$ cat src/rtl/zion_stream_pkg.sv
// Shared stream types for the zion register-slice library.
// Holds the skid-buffer state encoding and occupancy sizing.
package zion_stream_pkg;

    typedef enum logic [1:0] {EMPTY, ONE, FULL} skid_state_e;

    localparam int unsigned SKID_DEPTH = 2;
    localparam int unsigned CNT_W      = $clog2(SKID_DEPTH + 1);

endpackage

$ cat src/rtl/zion_skid_reg_slice_if.sv
// Stream handshake bundle for zion_skid_reg_slice.
// The slave modport is the slice; the master modport drives it.
interface zion_skid_reg_slice_if #(
    parameter int unsigned WIDTH = 8
) ();
    import zion_stream_pkg::*;

    logic             iClr;
    logic             iVld;
    logic             oRdy;
    logic [WIDTH-1:0] iDat;
    logic             oVld;
    logic             iRdy;
    logic [WIDTH-1:0] oDat;
    logic [CNT_W-1:0] oCnt;

    modport master (
        output iClr, iVld, iDat, iRdy,
        input  oRdy, oVld, oDat, oCnt
    );

    modport slave (
        input  iClr, iVld, iDat, iRdy,
        output oRdy, oVld, oDat, oCnt
    );

endinterface

$ cat src/rtl/zion_clr_en_dff_sp.sv
// WIDTH-bit register with synchronous reset, clear and load enable.
// Reset takes priority over clear, clear over enable; both load INI_DATA.
module zion_clr_en_dff_sp #(
    parameter int unsigned      WIDTH    = 8,
    parameter logic [WIDTH-1:0] INI_DATA = '0
) (
    input  logic             clk,
    input  logic             rst,
    input  logic             i_clr,
    input  logic             i_en,
    input  logic [WIDTH-1:0] i_dat,
    output logic [WIDTH-1:0] o_dat
);

    logic [WIDTH-1:0] r_dat;

    always_ff @(posedge clk) begin
        if (rst) begin
            r_dat <= INI_DATA;
        end else if (i_clr) begin
            r_dat <= INI_DATA;
        end else if (i_en) begin
            r_dat <= i_dat;
        end
    end

    assign o_dat = r_dat;

endmodule

$ cat src/rtl/zion_skid_reg_slice.sv
// Two-entry valid/ready skid slice: registered data, valid and ready.
// No combinational path from downstream iRdy to upstream oRdy.
module zion_skid_reg_slice
    import zion_stream_pkg::*;
#(
    parameter int unsigned      WIDTH    = 8,
    parameter logic [WIDTH-1:0] INI_DATA = '0
) (
    input logic                   clk,
    input logic                   rst,
    zion_skid_reg_slice_if.slave  bus
);

    skid_state_e      r_state;
    logic             r_vld;
    logic             r_rdy;
    logic [CNT_W-1:0] r_cnt;

    logic             w_acc;
    logic             w_take;
    logic             w_main_en;
    logic             w_skid_en;
    logic [WIDTH-1:0] w_main_d;
    logic [WIDTH-1:0] w_skid_d;
    logic [WIDTH-1:0] w_main_q;
    logic [WIDTH-1:0] w_skid_q;

    assign w_acc  = bus.iVld && r_rdy;
    assign w_take = r_vld && bus.iRdy;

    always_comb begin
        w_main_en = 1'b0;
        w_skid_en = 1'b0;
        w_main_d  = bus.iDat;
        w_skid_d  = bus.iDat;
        case (r_state)
            EMPTY: w_main_en = w_acc;
            ONE: begin
                w_main_en = w_acc && w_take;
                w_skid_en = w_acc && !w_take;
            end
            FULL: begin
                // Drain: skid beat moves up to main, skid returns to idle value.
                w_main_en = w_take;
                w_main_d  = w_skid_q;
                w_skid_en = w_take;
                w_skid_d  = INI_DATA;
            end
            default: ;
        endcase
    end

    zion_clr_en_dff_sp #(
        .WIDTH    (WIDTH),
        .INI_DATA (INI_DATA)
    ) u_main (
        .clk   (clk),
        .rst   (rst),
        .i_clr (bus.iClr),
        .i_en  (w_main_en),
        .i_dat (w_main_d),
        .o_dat (w_main_q)
    );

    zion_clr_en_dff_sp #(
        .WIDTH    (WIDTH),
        .INI_DATA (INI_DATA)
    ) u_skid (
        .clk   (clk),
        .rst   (rst),
        .i_clr (bus.iClr),
        .i_en  (w_skid_en),
        .i_dat (w_skid_d),
        .o_dat (w_skid_q)
    );

    always_ff @(posedge clk) begin
        if (rst) begin
            r_state <= EMPTY;
            r_vld   <= 1'b0;
            r_rdy   <= 1'b0;
            r_cnt   <= '0;
        end else if (bus.iClr) begin
            r_state <= EMPTY;
            r_vld   <= 1'b0;
            r_rdy   <= 1'b1;
            r_cnt   <= '0;
        end else begin
            case (r_state)
                EMPTY: begin
                    r_rdy <= 1'b1;
                    if (w_acc) begin
                        r_state <= ONE;
                        r_vld   <= 1'b1;
                        r_cnt   <= CNT_W'(1);
                    end
                end
                ONE: begin
                    if (w_acc && !w_take) begin
                        r_state <= FULL;
                        r_rdy   <= 1'b0;
                        r_cnt   <= CNT_W'(2);
                    end else if (!w_acc && w_take) begin
                        r_state <= EMPTY;
                        r_vld   <= 1'b0;
                        r_cnt   <= '0;
                    end
                end
                FULL: begin
                    if (w_take) begin
                        r_state <= ONE;
                        r_rdy   <= 1'b1;
                        r_cnt   <= CNT_W'(1);
                    end
                end
                default: begin
                    r_state <= EMPTY;
                    r_vld   <= 1'b0;
                    r_rdy   <= 1'b1;
                    r_cnt   <= '0;
                end
            endcase
        end
    end

    assign bus.oRdy = r_rdy;
    assign bus.oVld = r_vld;
    assign bus.oCnt = r_cnt;
    assign bus.oDat = w_main_q;

endmodule

$ cat src/flat_wrapper.sv
// flat-port wrapper written by rule: the top's interface ports become plain ports
module zion_skid_reg_slice_flat import zion_stream_pkg::*;
#(
    parameter int unsigned      WIDTH    = 8,
    parameter logic [WIDTH-1:0] INI_DATA = '0
)
  (clk, rst, bus_iClr, bus_iVld, bus_iDat, bus_iRdy, bus_oRdy, bus_oVld, bus_oDat, bus_oCnt);
  zion_skid_reg_slice_if #(.WIDTH(WIDTH)) bus_i ();
  input logic clk;
  input logic rst;
  input wire logic [$bits(bus_i.iClr)-1:0] bus_iClr;
  input wire logic [$bits(bus_i.iVld)-1:0] bus_iVld;
  input wire logic [$bits(bus_i.iDat)-1:0] bus_iDat;
  input wire logic [$bits(bus_i.iRdy)-1:0] bus_iRdy;
  output wire logic [$bits(bus_i.oRdy)-1:0] bus_oRdy;
  output wire logic [$bits(bus_i.oVld)-1:0] bus_oVld;
  output wire logic [$bits(bus_i.oDat)-1:0] bus_oDat;
  output wire logic [$bits(bus_i.oCnt)-1:0] bus_oCnt;
  assign bus_i.iClr = bus_iClr;
  assign bus_i.iVld = bus_iVld;
  assign bus_i.iDat = bus_iDat;
  assign bus_i.iRdy = bus_iRdy;
  assign bus_oRdy = bus_i.oRdy;
  assign bus_oVld = bus_i.oVld;
  assign bus_oDat = bus_i.oDat;
  assign bus_oCnt = bus_i.oCnt;
  zion_skid_reg_slice #(.WIDTH(WIDTH), .INI_DATA(INI_DATA)) u_core (.clk(clk), .rst(rst), .bus(bus_i));
endmodule
$ cat config.mk
export PLATFORM = asap7
export DESIGN_NAME = zion_skid_reg_slice_flat
export DESIGN_NICKNAME = d
export VERILOG_FILES = /design/src/rtl/zion_stream_pkg.sv /design/src/rtl/zion_skid_reg_slice_if.sv /design/src/rtl/zion_clr_en_dff_sp.sv /design/src/rtl/zion_skid_reg_slice.sv /design/src/flat_wrapper.sv
export SDC_FILE = /design/constraint.sdc
export NUM_CORES = 1
export LEC_CHECK = 0
export ABC_AREA = 1
export BUFFER_PORTS_ARGS = -buffer_cell BUFx4_ASAP7_75t_R
export CORE_ASPECT_RATIO = 0.7
export CORE_MARGIN = 2.5
export CORE_UTILIZATION = 40
export CORNER = TC
export CTS_BUF_LIST = BUFx2_ASAP7_75t_R
export DETAILED_ROUTE_END_ITERATION = 7
export SYNTH_ARGS = -nofsm -noshare
export SYNTH_HDL_FRONTEND = slang
export SYNTH_SLANG_ARGS = --single-unit
$ cat constraint.sdc
# times in ps, capacitances in fF
create_clock -name clk -period 316 [get_ports clk]
set_clock_uncertainty 10 [all_clocks]
set_input_delay 15.8 -clock clk [delete_from_list [all_inputs] [get_ports clk]]
set_output_delay 15.8 -clock clk [all_outputs]
set_load 2 [all_outputs]
==> summary.txt, run 1 <==
Synth
  – Syn Nets: 154
  – Synth Warn #: 1
  – Count of cell types in the netlist: 19
  – Post-synth top area share: 33.3%
  – Avg Cell Area, Syn: 0.124 um2
  – Cell Area, Synth: 17.5 um2
  – Synthesized instance count: 141
  – Register area share after synthesis: 33.3%
  – Area leader, netlist: DFFHQNx1
  – Yosys reg bits: 20
  – Area contributors post-synth: DFFHQNx1, OAI21x1, AOI21x1

Placement
  – DP Cell Count: 199
  – Port Buffers: 24
  – Pre-CTS setup slack: 44.2 ps
  – RePlAce Congestion: 0.515
  – Dpl hpwl: 279 um

Drt
  – DR pass1 iterations: 2
  – Wirelength per Cell: 1.57 um
  – Total wire length: 339 um
  – ANT nets after route: 0
  – M4 wire length: 26 um
  – Number of DRC markers in iteration 0: 10
  – Number of remaining DRC errors: 0
  – Via count: 1230
  – Wire length on M2: 151 um
  – M3 routed WL: 136 um
  – Vias per cell: 5.69
  – Top Metal Used: M5

Global route
  – Largest net degree at the start of global routing: 20
  – Gr usage total: 3.23%
  – Vias in the first global route: 1200
  – Global-route wire length before repair: 573 um
  – GRT overflow: 0

Worst hold path
  – Hold Crit Start: bus_iDat[5]
  – Worst Hold Class: in2reg
  – Hold Path Cell Cnt: 6
  – Worst hold endpoint: u_core.u_main.o_dat[5]$_SDFFE_PP0P_

Finish
  – Count of non-filler cells in the finished layout: 216
  – Final core occ: 54.0%
  – Ant diodes: 0
  – Area Overhead vs Synth: 23.6%
  – Layout net count: 192
  – Share of layout cells above drive strength 1: 29.8%

Timing
  – Max-slew violation count: 0
  – Final Cycle Share: 89.0%
  – Final WS setup: 34.8 ps
  – Final period demand of the worst path: 281 ps
  – Slew headroom: 61.3%
  – Worst slew pin tran: 124 ps
  – Final hold vios: 0
  – Final hold slack: 11.8 ps
  – Fmax: 3560 MHz
  – Setup TNS: 0 ps
  – Final setup fails: 0
  – RSZ-0062 raised after global routing: no

Critical path
  – Setup crit end kind: flop
  – R2R depth: 5
  – CP startpoint kind: flop
  – Worst EP required: 338 ps
  – CP top delay family: flip-flops
  – Arr. time, crit path: 303 ps
  – Slowest CP cell: DFFHQNx1
  – CP cell instances: NAND2x2, NOR2x2, AOI21x1, NAND2x1, AOI21x1
  – Worst Path Buf+Inv: 0
  – Reg2Reg Launch Point: u_core.r_state[0]$_SDFFE_PP0P_
  – Most used cell along the critical path: AOI21x1
  – Critical path peak fanout: 11
  – Critical path type: reg2reg
  – Reg2reg end: u_core.u_skid.o_dat[0]$_SDFFE_PP0P_
  – R2r setup slk: 35 ps
  – Peak per-stage delay on the critical path: 89 ps
  – Critical path depth: 5

Floorplanning
  – Die Y: 10.5 um
  – Placeable core area: 40.2 um2
  – Die area: 136 um2
  – Die width: 12.9 um
  – Num ports: 25
  – Initial Utilization: 43.7%
  – Rows: 19

Pwr
  – Pleak: 19.3 nW
  – Sw frac: 29.2%
  – Max IR drop VDD: 1830 uV
  – Comb pwr share: 19.7%
  – Pint: 0.0989 mW
  – Psw: 0.0408 mW
  – Sequential power share: 55.0%
  – Clock Power Share: 25.3%
  – Pwr/cell area: 6450 nW/um2

Clock network
  – Longest Clk Path Bufs: 2
  – Clock Pin Slew Worst Setup and Hold Paths: 37 ps
  – Clock Root Buffer: BUFx2
  – Clock sink count: 20
  – CTS tree: built
  – PostCTS Resize Cnt: 0
  – Htree depth: 1
  – Skew-Pair Late Insertion Delay: 47 ps
  – CTS Buf Count: 3

Run
  – Number of max-cap violations: 0

Run status
  – Status: finished, final reports clean
## power by group through the flow
stage | clock network (mW) | logic [mW] | registers [mW]
after CTS | 0.0363 | 0.0279 | 0.0768
after detailed placement | 0 | 0.0252 | 0.0803
after global placement | 0 | 0.0251 | 0.0802
after floorplan | 0 | 0.0174 | 0.0798
final | 0.0353 | 0.0276 | 0.0769
after global routing | 0.0383 | 0.0292 | 0.0769
## final cells by class
type	instances	area [um2]
clock buffer	3	0.219
clock inverter	1	0.0729
fill	230	18.5
inverter	24	1.20
multi-input combinational	91	9.68
sequential	20	5.83
tap	38	1.11
timing repair buffer	39	3.57
## Yosys cell counts, drive strengths merged
library cell	instances
AND2	1
AO21	2
AOI21	24
BUF	6
DFFHQN	20
INV	24
NAND2	22
NOR2	5
NOR3	1
OA21	1
OAI21	26
OR2	1
OR3	8
## worst max path at each step
stage	start	end	slack, ps
CTS	u_core.r_state[0]$_SDFFE_PP0P_	u_core.u_skid.o_dat[4]$_SDFFE_PP0P_	35
global route	u_core.r_state[0]$_SDFFE_PP0P_	u_core.u_skid.o_dat[1]$_SDFFE_PP0P_	23
detailed placement	u_core.r_state[0]$_SDFFE_PP0P_	u_core.u_skid.o_dat[4]$_SDFFE_PP0P_	44
floorplan	u_core.r_state[1]$_SDFFE_PP0P_	u_core.u_skid.o_dat[0]$_SDFFE_PP0P_	68
global placement	u_core.r_state[0]$_SDFFE_PP0P_	u_core.u_skid.o_dat[6]$_SDFFE_PP0P_	45
finish	u_core.r_state[0]$_SDFFE_PP0P_	u_core.u_skid.o_dat[0]$_SDFFE_PP0P_	35
## layout by cell type, fill, tap and decap left out, types with 3 or more instances in the layout
cell | synthesis | routed
AOI21x1 | 24 | 24
BUFx2 | 3 | 16
BUFx4 | 0 | 24
DFFHQNx1 | 20 | 20
INVx1 | 20 | 20
INVx2 | 3 | 3
NAND2x1 | 20 | 20
NOR2x1 | 4 | 4
OAI21x1 | 26 | 26
OR3x1 | 8 | 8
## registers in the layout (all words and copies together) (netlist names)
name                 flops
u_core.bus.oVld          1
u_core.u_main.o_dat      8
u_core.bus.oRdy          1
u_core.r_state           2
u_core.u_skid.o_dat      8
## worst register-to-register path: cells and delay by family, from the launching register on
kind	cells	stage delay, ps
AOI/OAI and AO/OA	2	76
DFF	1	89
and+or+nand+nor	3	90
## metal layers
layer	track usage, %	vias to the layer above
M1	-	528
M2	7.47	639
M3	5.12	45
M4	1.90	18
M5	1.47	0
M6	0	0
M7	0	-
## cells by family after synthesis
family	count (synthesis)	synth area share, %
flops	20	33.3
compound gates	53	34.8
simple gates	38	20.4
buf+inv	30	11.6
## per-stage QoR
step	total power [mW]	cell area (um2)
final	0.140	21.7
after global routing	0.144	21.7
after CTS	0.141	21.7
after detailed placement	0.105	20.4
after global placement	0.105	20.4
after floorplan	0.0972	17.5
## what timing repair did
| item | 4_1_cts | 5_1_grt |
|---|---|---|
| hold buffers | 13 | 0 |
| setup buffers | 0 | 0 |
| hold endpoints to repair | 18 | 0 |
No activity file was read; power rests on OpenSTA's default activity.
==> run 2, diff against run 1 <==
- CORE_UTILIZATION: 40 -> 57
- PLACE_DENSITY: not set -> 0.82
==> run 2 against run 1 <==
  * Clock power shrank 3%
  * Sequential power is essentially flat
  * Setup slack worse by 0.95 ps
  * Total power fell by 0.79%
  * Critical path depth did not move
  * Cell count decreased by 2.8%
  * Via count is 0.65% higher
  * Die area is 18% lower
  * Cell area decreased by 0.87%
  * Routed wire length fell by 0.59%
  * Global-route usage is 0.67 points higher
  * Core utilization rose by 22 points
  * Largest power group unchanged
==> summary.txt, run 2 (synthesis gave the netlist of run 1 again) <==
Critical path
  – Peak per-stage delay on the critical path: 88 ps (about the same)
  – Arr. time, crit path: 304 ps (about the same)
  – Setup crit end kind: flop
  – Critical path type: reg2reg
  – CP startpoint kind: flop
  – CP cell instances: NAND2x2, NOR2x2, AOI21x1, NAND2x1, AOI21x1
  – Critical path peak fanout: 11 (unchanged)
  – Most used cell along the critical path: AOI21x1
  – Worst EP required: 338 ps (about the same)
  – Slowest CP cell: DFFHQNx1

Pwr
  – Clock Power Share: 24.6% (-0.7 points)
  – Pwr/cell area: 6450 nW/um2 (about the same)
  – Sw frac: 29.0% (-0.22 points)
  – Pleak: 19.2 nW (-0.13%)
  – Sequential power share: 55.4% (+0.4 points)
  – Comb pwr share: 19.9% (+0.2 points)
  – Pint: 0.0985 mW (-0.49%)
  – Max IR drop VDD: 1510 uV (-17%)
  – Psw: 0.0402 mW (-1.5%)

Drt
  – DR pass1 iterations: 2 (unchanged)
  – ANT nets after route: 0 (unchanged)
  – Via count: 1238 (+0.65%)
  – Number of DRC markers in iteration 0: 24 (+14)
  – Total wire length: 337 um (-0.59%)
  – Number of remaining DRC errors: 0 (unchanged)
  – Vias per cell: 5.90 (+3.5%)
  – Wirelength per Cell: 1.60 um (+2.3%)

Clock network
  – Htree depth: 1 (unchanged)
  – Clock Root Buffer: BUFx2
  – CTS Buf Count: 3 (unchanged)
  – Clock Pin Slew Worst Setup and Hold Paths: 35 ps (-2 ps)
  – Clock sink count: 20 (unchanged)
  – Skew-Pair Late Insertion Delay: 47 ps (about the same)
  – PostCTS Resize Cnt: 0 (unchanged)
  – Post-CTS setup buffers: 0 (unchanged)
  – CTS tree: built
  – Longest Clk Path Bufs: 2 (unchanged)
  – # hold bufs at CTS: 13 (unchanged)

Timing
  – Final Cycle Share: 89.3% (+0.30 points)
  – Worst slew pin tran: 120 ps (-3.76 ps)
  – Setup TNS: 0 ps (unchanged)
  – RSZ-0062 raised after global routing: no
  – Final period demand of the worst path: 282 ps (+0.951 ps)
  – Fmax: 3540 MHz (-0.34%)
  – Final setup fails: 0 (unchanged)
  – Final hold vios: 0 (unchanged)
  – Slew headroom: 62.5% (+1.2 points)
  – Final WS setup: 33.8 ps (-0.951 ps)
  – Max-slew violation count: 0 (unchanged)

Floorplanning
  – Die Y: 9.64 um (-8.5%)
  – Die area: 112 um2 (-18%)
  – Placeable core area: 28.5 um2 (-29%)
  – Initial Utilization: 61.6% (+18 points)
  – Num ports: 25 (unchanged)
  – Rows: 16 (-3)
  – Die width: 11.6 um (-9.9%)

Finish
  – Commonest non-fill, non-tap cell in the layout: OAI21x1
  – Area Overhead vs Synth: 22.5%
  – Fill count: 146 (-37%)
  – Most frequent cells in the layout: OAI21x1, AOI21x1, BUFx4
  – Layout net count: 192 (unchanged)
  – Ant diodes: 0 (unchanged)
  – Share of layout cells above drive strength 1: 29.8% (unchanged)

Run
  – Number of max-cap violations: 0 (unchanged)

Placement
  – Port Buffers: 24 (unchanged)
  – RePlAce Congestion: 0.488 (-5.3%)
  – Pre-CTS setup slack: 42.4 ps (-1.85 ps)
  – Dpl hpwl: 277 um (-0.65%)

Run status
  – Status: finished, final reports clean

Global route
  – Largest net degree at the start of global routing: 20 (unchanged)
  – Gr usage total: 3.90% (+0.67 points)
  – GRT overflow: 0 (unchanged)
  – Vias in the first global route: 1195 (-0.42%)
  – Global-route wire length before repair: 566 um (-1.2%)

Worst hold path
  – Worst Hold Class: in2reg
-- run 2: cell count changes in the layout (fill, tap and decap cells not counted) --
cell,change
INVx2,+1
INVx3,-1
-- run 2: final cells by class --
cell class | count | area [um2] | share of cell area, %
clock buffer | 3 | 0.219 | 1.02
clock inverter | 1 | 0.0583 | 0.271
inverter | 24 | 1.20 | 5.56
multi-input combinational | 91 | 9.68 | 45.0
sequential | 20 | 5.83 | 27.1
tap | 32 | 0.933 | 4.34
timing repair buffer | 39 | 3.57 | 16.6
-- run 2: final timing paths --
kind	start	endpoint	slack, ps	cells past startpoint
worst max-delay path	u_core.r_state[0]$_SDFFE_PP0P_	u_core.u_skid.o_dat[3]$_SDFFE_PP0P_	34	5
worst min-delay path	bus_iDat[7]	u_core.u_main.o_dat[7]$_SDFFE_PP0P_	12	6
worst max register to register	u_core.r_state[0]$_SDFFE_PP0P_	u_core.u_skid.o_dat[3]$_SDFFE_PP0P_	34	5
worst min register to register	u_core.u_skid.o_dat[7]$_SDFFE_PP0P_	u_core.u_main.o_dat[7]$_SDFFE_PP0P_	53	3
-- run 2: layer usage --
layer  vias up  wire, um  track usage (%)
M7           -         0                0
M6           0         0                0
M5           0        14             1.02
M4          17        27             1.98
M3          52       155             7.26
M2         641       139             8.64
M1         528         -                -
-- run 2: metrics by stage --
stage	power, mW	cell area, um2	utilization, %	hold slack, ps	std cells
finish	0.139	21.5	75.5	11.9	210
global route	0.142	21.5	75.5	13.1	210
CTS	0.140	21.5	75.5	11.3	210
detailed placement	0.105	20.3	71.2	24.5	193
global placement	0.105	20.3	71.2	24.3	193
floorplan	0.0972	17.5	-	0.509	141
-- run 2: power groups by stage --
stage / clock, mW / combinational, mW / sequential (mW)
finish: 0.0341 / 0.0276 / 0.0769
global route: 0.0364 / 0.0291 / 0.0769
CTS: 0.0350 / 0.0278 / 0.0769
detailed placement: 0 / 0.0251 / 0.0803
global placement: 0 / 0.0248 / 0.0802
floorplan: 0 / 0.0174 / 0.0798
-- run 2: critical path, delay by kind of cell (launching register included) --
family / cells / cell delay [ps]
AND/OR/NAND/NOR: 3 / 90
flip-flops: 1 / 88
AO/OA/AOI/OAI: 2 / 75
==> run 3, diff against run 2 <==
- GPL_ROUTABILITY_DRIVEN: not set -> 0
- PLACE_DENSITY: 0.82 -> 0.83
==> run 3 against run 2 <==
  * Core utilization stayed put
  * Maximum frequency is 0.73% higher
  * Worst hold slack better by 0.99 ps
  * Setup slack better by 2.0 ps
  * Register-to-register slack better by 2 ps
  * Combinational power hardly changed
  * Clock power hardly changed
  * Non-clock buffer count stayed put
==> summary.txt, run 3 (synthesis gave the netlist of run 1 again) <==
Run status
  – Status: finished, final reports clean

Critical path
  – Setup crit end kind: flop
  – Arr. time, crit path: 303 ps (-2 ps)
  – Critical path type: reg2reg
  – Worst EP required: 338 ps (about the same)
  – Critical path peak fanout: 11 (unchanged)
  – CP startpoint kind: flop
  – R2R depth: 5 (unchanged)

Pwr
  – Max IR drop VDD: 2290 uV (+52%)
  – Pwr/cell area: 6450 nW/um2 (about the same)
  – Pleak: 19.2 nW (unchanged)

Finish
  – Most frequent cells in the layout: OAI21x1, AOI21x1, BUFx4
  – Final core occ: 75.5% (unchanged)
  – Ant diodes: 0 (unchanged)
  – Area Overhead vs Synth: 22.5% (unchanged)
  – Share of layout cells above drive strength 1: 29.8% (unchanged)
  – Layout net count: 192 (unchanged)
  – Count of non-filler cells in the finished layout: 210 (unchanged)
  – Commonest non-fill, non-tap cell in the layout: OAI21x1
  – Fin area: 21.5 um2 (unchanged)

Placement
  – Dpl hpwl: 263 um (-5.1%)
  – DP Area: 20.3 um2 (unchanged)
  – DP Cell Count: 193 (unchanged)
  – Port Buffers: 24 (unchanged)

Global route
  – Largest net degree at the start of global routing: 20 (unchanged)
  – Vias in the first global route: 1175 (-1.7%)
  – GRT overflow: 0 (unchanged)
  – Global-route wire length before repair: 544 um (-3.9%)
  – Gr usage total: 3.76% (-0.13 points)

Floorplanning
  – Num ports: 25 (unchanged)
  – Die Y: 9.64 um (unchanged)
  – Placeable core area: 28.5 um2 (unchanged)
  – Die area: 112 um2 (unchanged)
  – Die width: 11.6 um (unchanged)
  – Rows: 16 (unchanged)
  – Initial Utilization: 61.6% (unchanged)

Timing
  – Fmax: 3570 MHz (+0.73%)
  – Final hold vios: 0 (unchanged)
  – Final hold slack: 12.9 ps (+0.986 ps)
  – Final Cycle Share: 88.7% (-0.65 points)
  – Final setup fails: 0 (unchanged)
  – Worst slew pin tran: 120 ps (+0.564 ps)
  – RSZ-0062 raised after global routing: no
  – Setup TNS: 0 ps (unchanged)
  – Slew headroom: 62.3% (-0.18 points)
  – Final period demand of the worst path: 280 ps (-2.05 ps)
  – Max-slew violation count: 0 (unchanged)

Worst hold path
  – Hold Path Cell Cnt: 6 (unchanged)
  – Worst Hold Class: in2reg

Drt
  – Via count: 1238 (unchanged)
  – Wirelength per Cell: 1.58 um (-1.8%)
  – Vias per cell: 5.90 (unchanged)
  – M3 routed WL: 152 um (-1.9%)
  – DR pass1 iterations: 3 (+1)
  – ANT nets after route: 0 (unchanged)
  – Wire length on M2: 133 um (-4.3%)
  – Number of remaining DRC errors: 0 (unchanged)
  – Number of DRC markers in iteration 0: 15 (-38%)
  – Total wire length: 331 um (-1.8%)
  – M4 wire length: 28 um (+3.7%)

Clock network
  – Clock Pin Slew Worst Setup and Hold Paths: 35 ps (about the same)
  – Htree depth: 1 (unchanged)
  – CTS tree: built
  – CTS Buf Count: 3 (unchanged)
  – Post-CTS setup buffers: 0 (unchanged)
  – Longest Clk Path Bufs: 2 (unchanged)
  – Clock Root Buffer: BUFx2
  – Skew-Pair Late Insertion Delay: 47 ps (about the same)
  – Clock sink count: 20 (unchanged)

Run
  – Number of max-cap violations: 0 (unchanged)
run 3: critical path, cell delays in order, from the launching register on:
cell	delay [ps]
DFFHQNx1	88
NAND2x2	32
NOR2x2	37
AOI21x1	59
NAND2x1	20
AOI21x1	15
run 3: metal layers:
layer  part of all wire, %  track usage (%)  vias up
M1                       -                -      528
M2                      40             8.61      631
M3                      46             6.67       63
M4                     8.5             1.88       16
M5                     4.8             1.17        0
M6                       0                0        0
M7                       0                0        -
run 3: path summary, 6_finish.rpt:
| kind | start | to | slack [ps] |
|---|---|---|---|
| min | bus_iDat[6] | u_core.u_main.o_dat[6]$_SDFFE_PP0P_ | 13 |
| min reg2reg | u_core.u_skid.o_dat[7]$_SDFFE_PP0P_ | u_core.u_main.o_dat[7]$_SDFFE_PP0P_ | 56 |
| max reg2reg | u_core.r_state[0]$_SDFFE_PP0P_ | u_core.u_skid.o_dat[2]$_SDFFE_PP0P_ | 36 |
| max | u_core.r_state[0]$_SDFFE_PP0P_ | u_core.u_skid.o_dat[2]$_SDFFE_PP0P_ | 36 |
run 3: what timing repair did:
item | 4_1_cts | 5_1_grt
hold buffers | 12 | 1
endpoints found under the hold margin | 17 | 1
resized for setup | 0 | 0
run 3: area by class of cell:
| type | count | area [um2] |
|---|---|---|
| clock buffer | 3 | 0.219 |
| clock inverter | 1 | 0.0583 |
| fill | 135 | 6.97 |
| inverter | 24 | 1.20 |
| multi-input combinational | 91 | 9.68 |
| sequential | 20 | 5.83 |
| tap | 32 | 0.933 |
| timing repair buffer | 39 | 3.57 |
run 3: power breakdown:
group	total (mW)	switching (mW)	internal (mW)
clock	0.0343	0.0236	0.0107
sequential	0.0769	0.00109	0.0758
combinational	0.0275	0.0155	0.0120
run 3: through the flow:
step                      power, mW  setup slack (ps)
after global routing          0.143              24.8
after detailed placement      0.105              45.1
final                         0.139              35.8
after CTS                     0.139              36.8
after floorplan              0.0972              68.2
after global placement        0.105              47.5
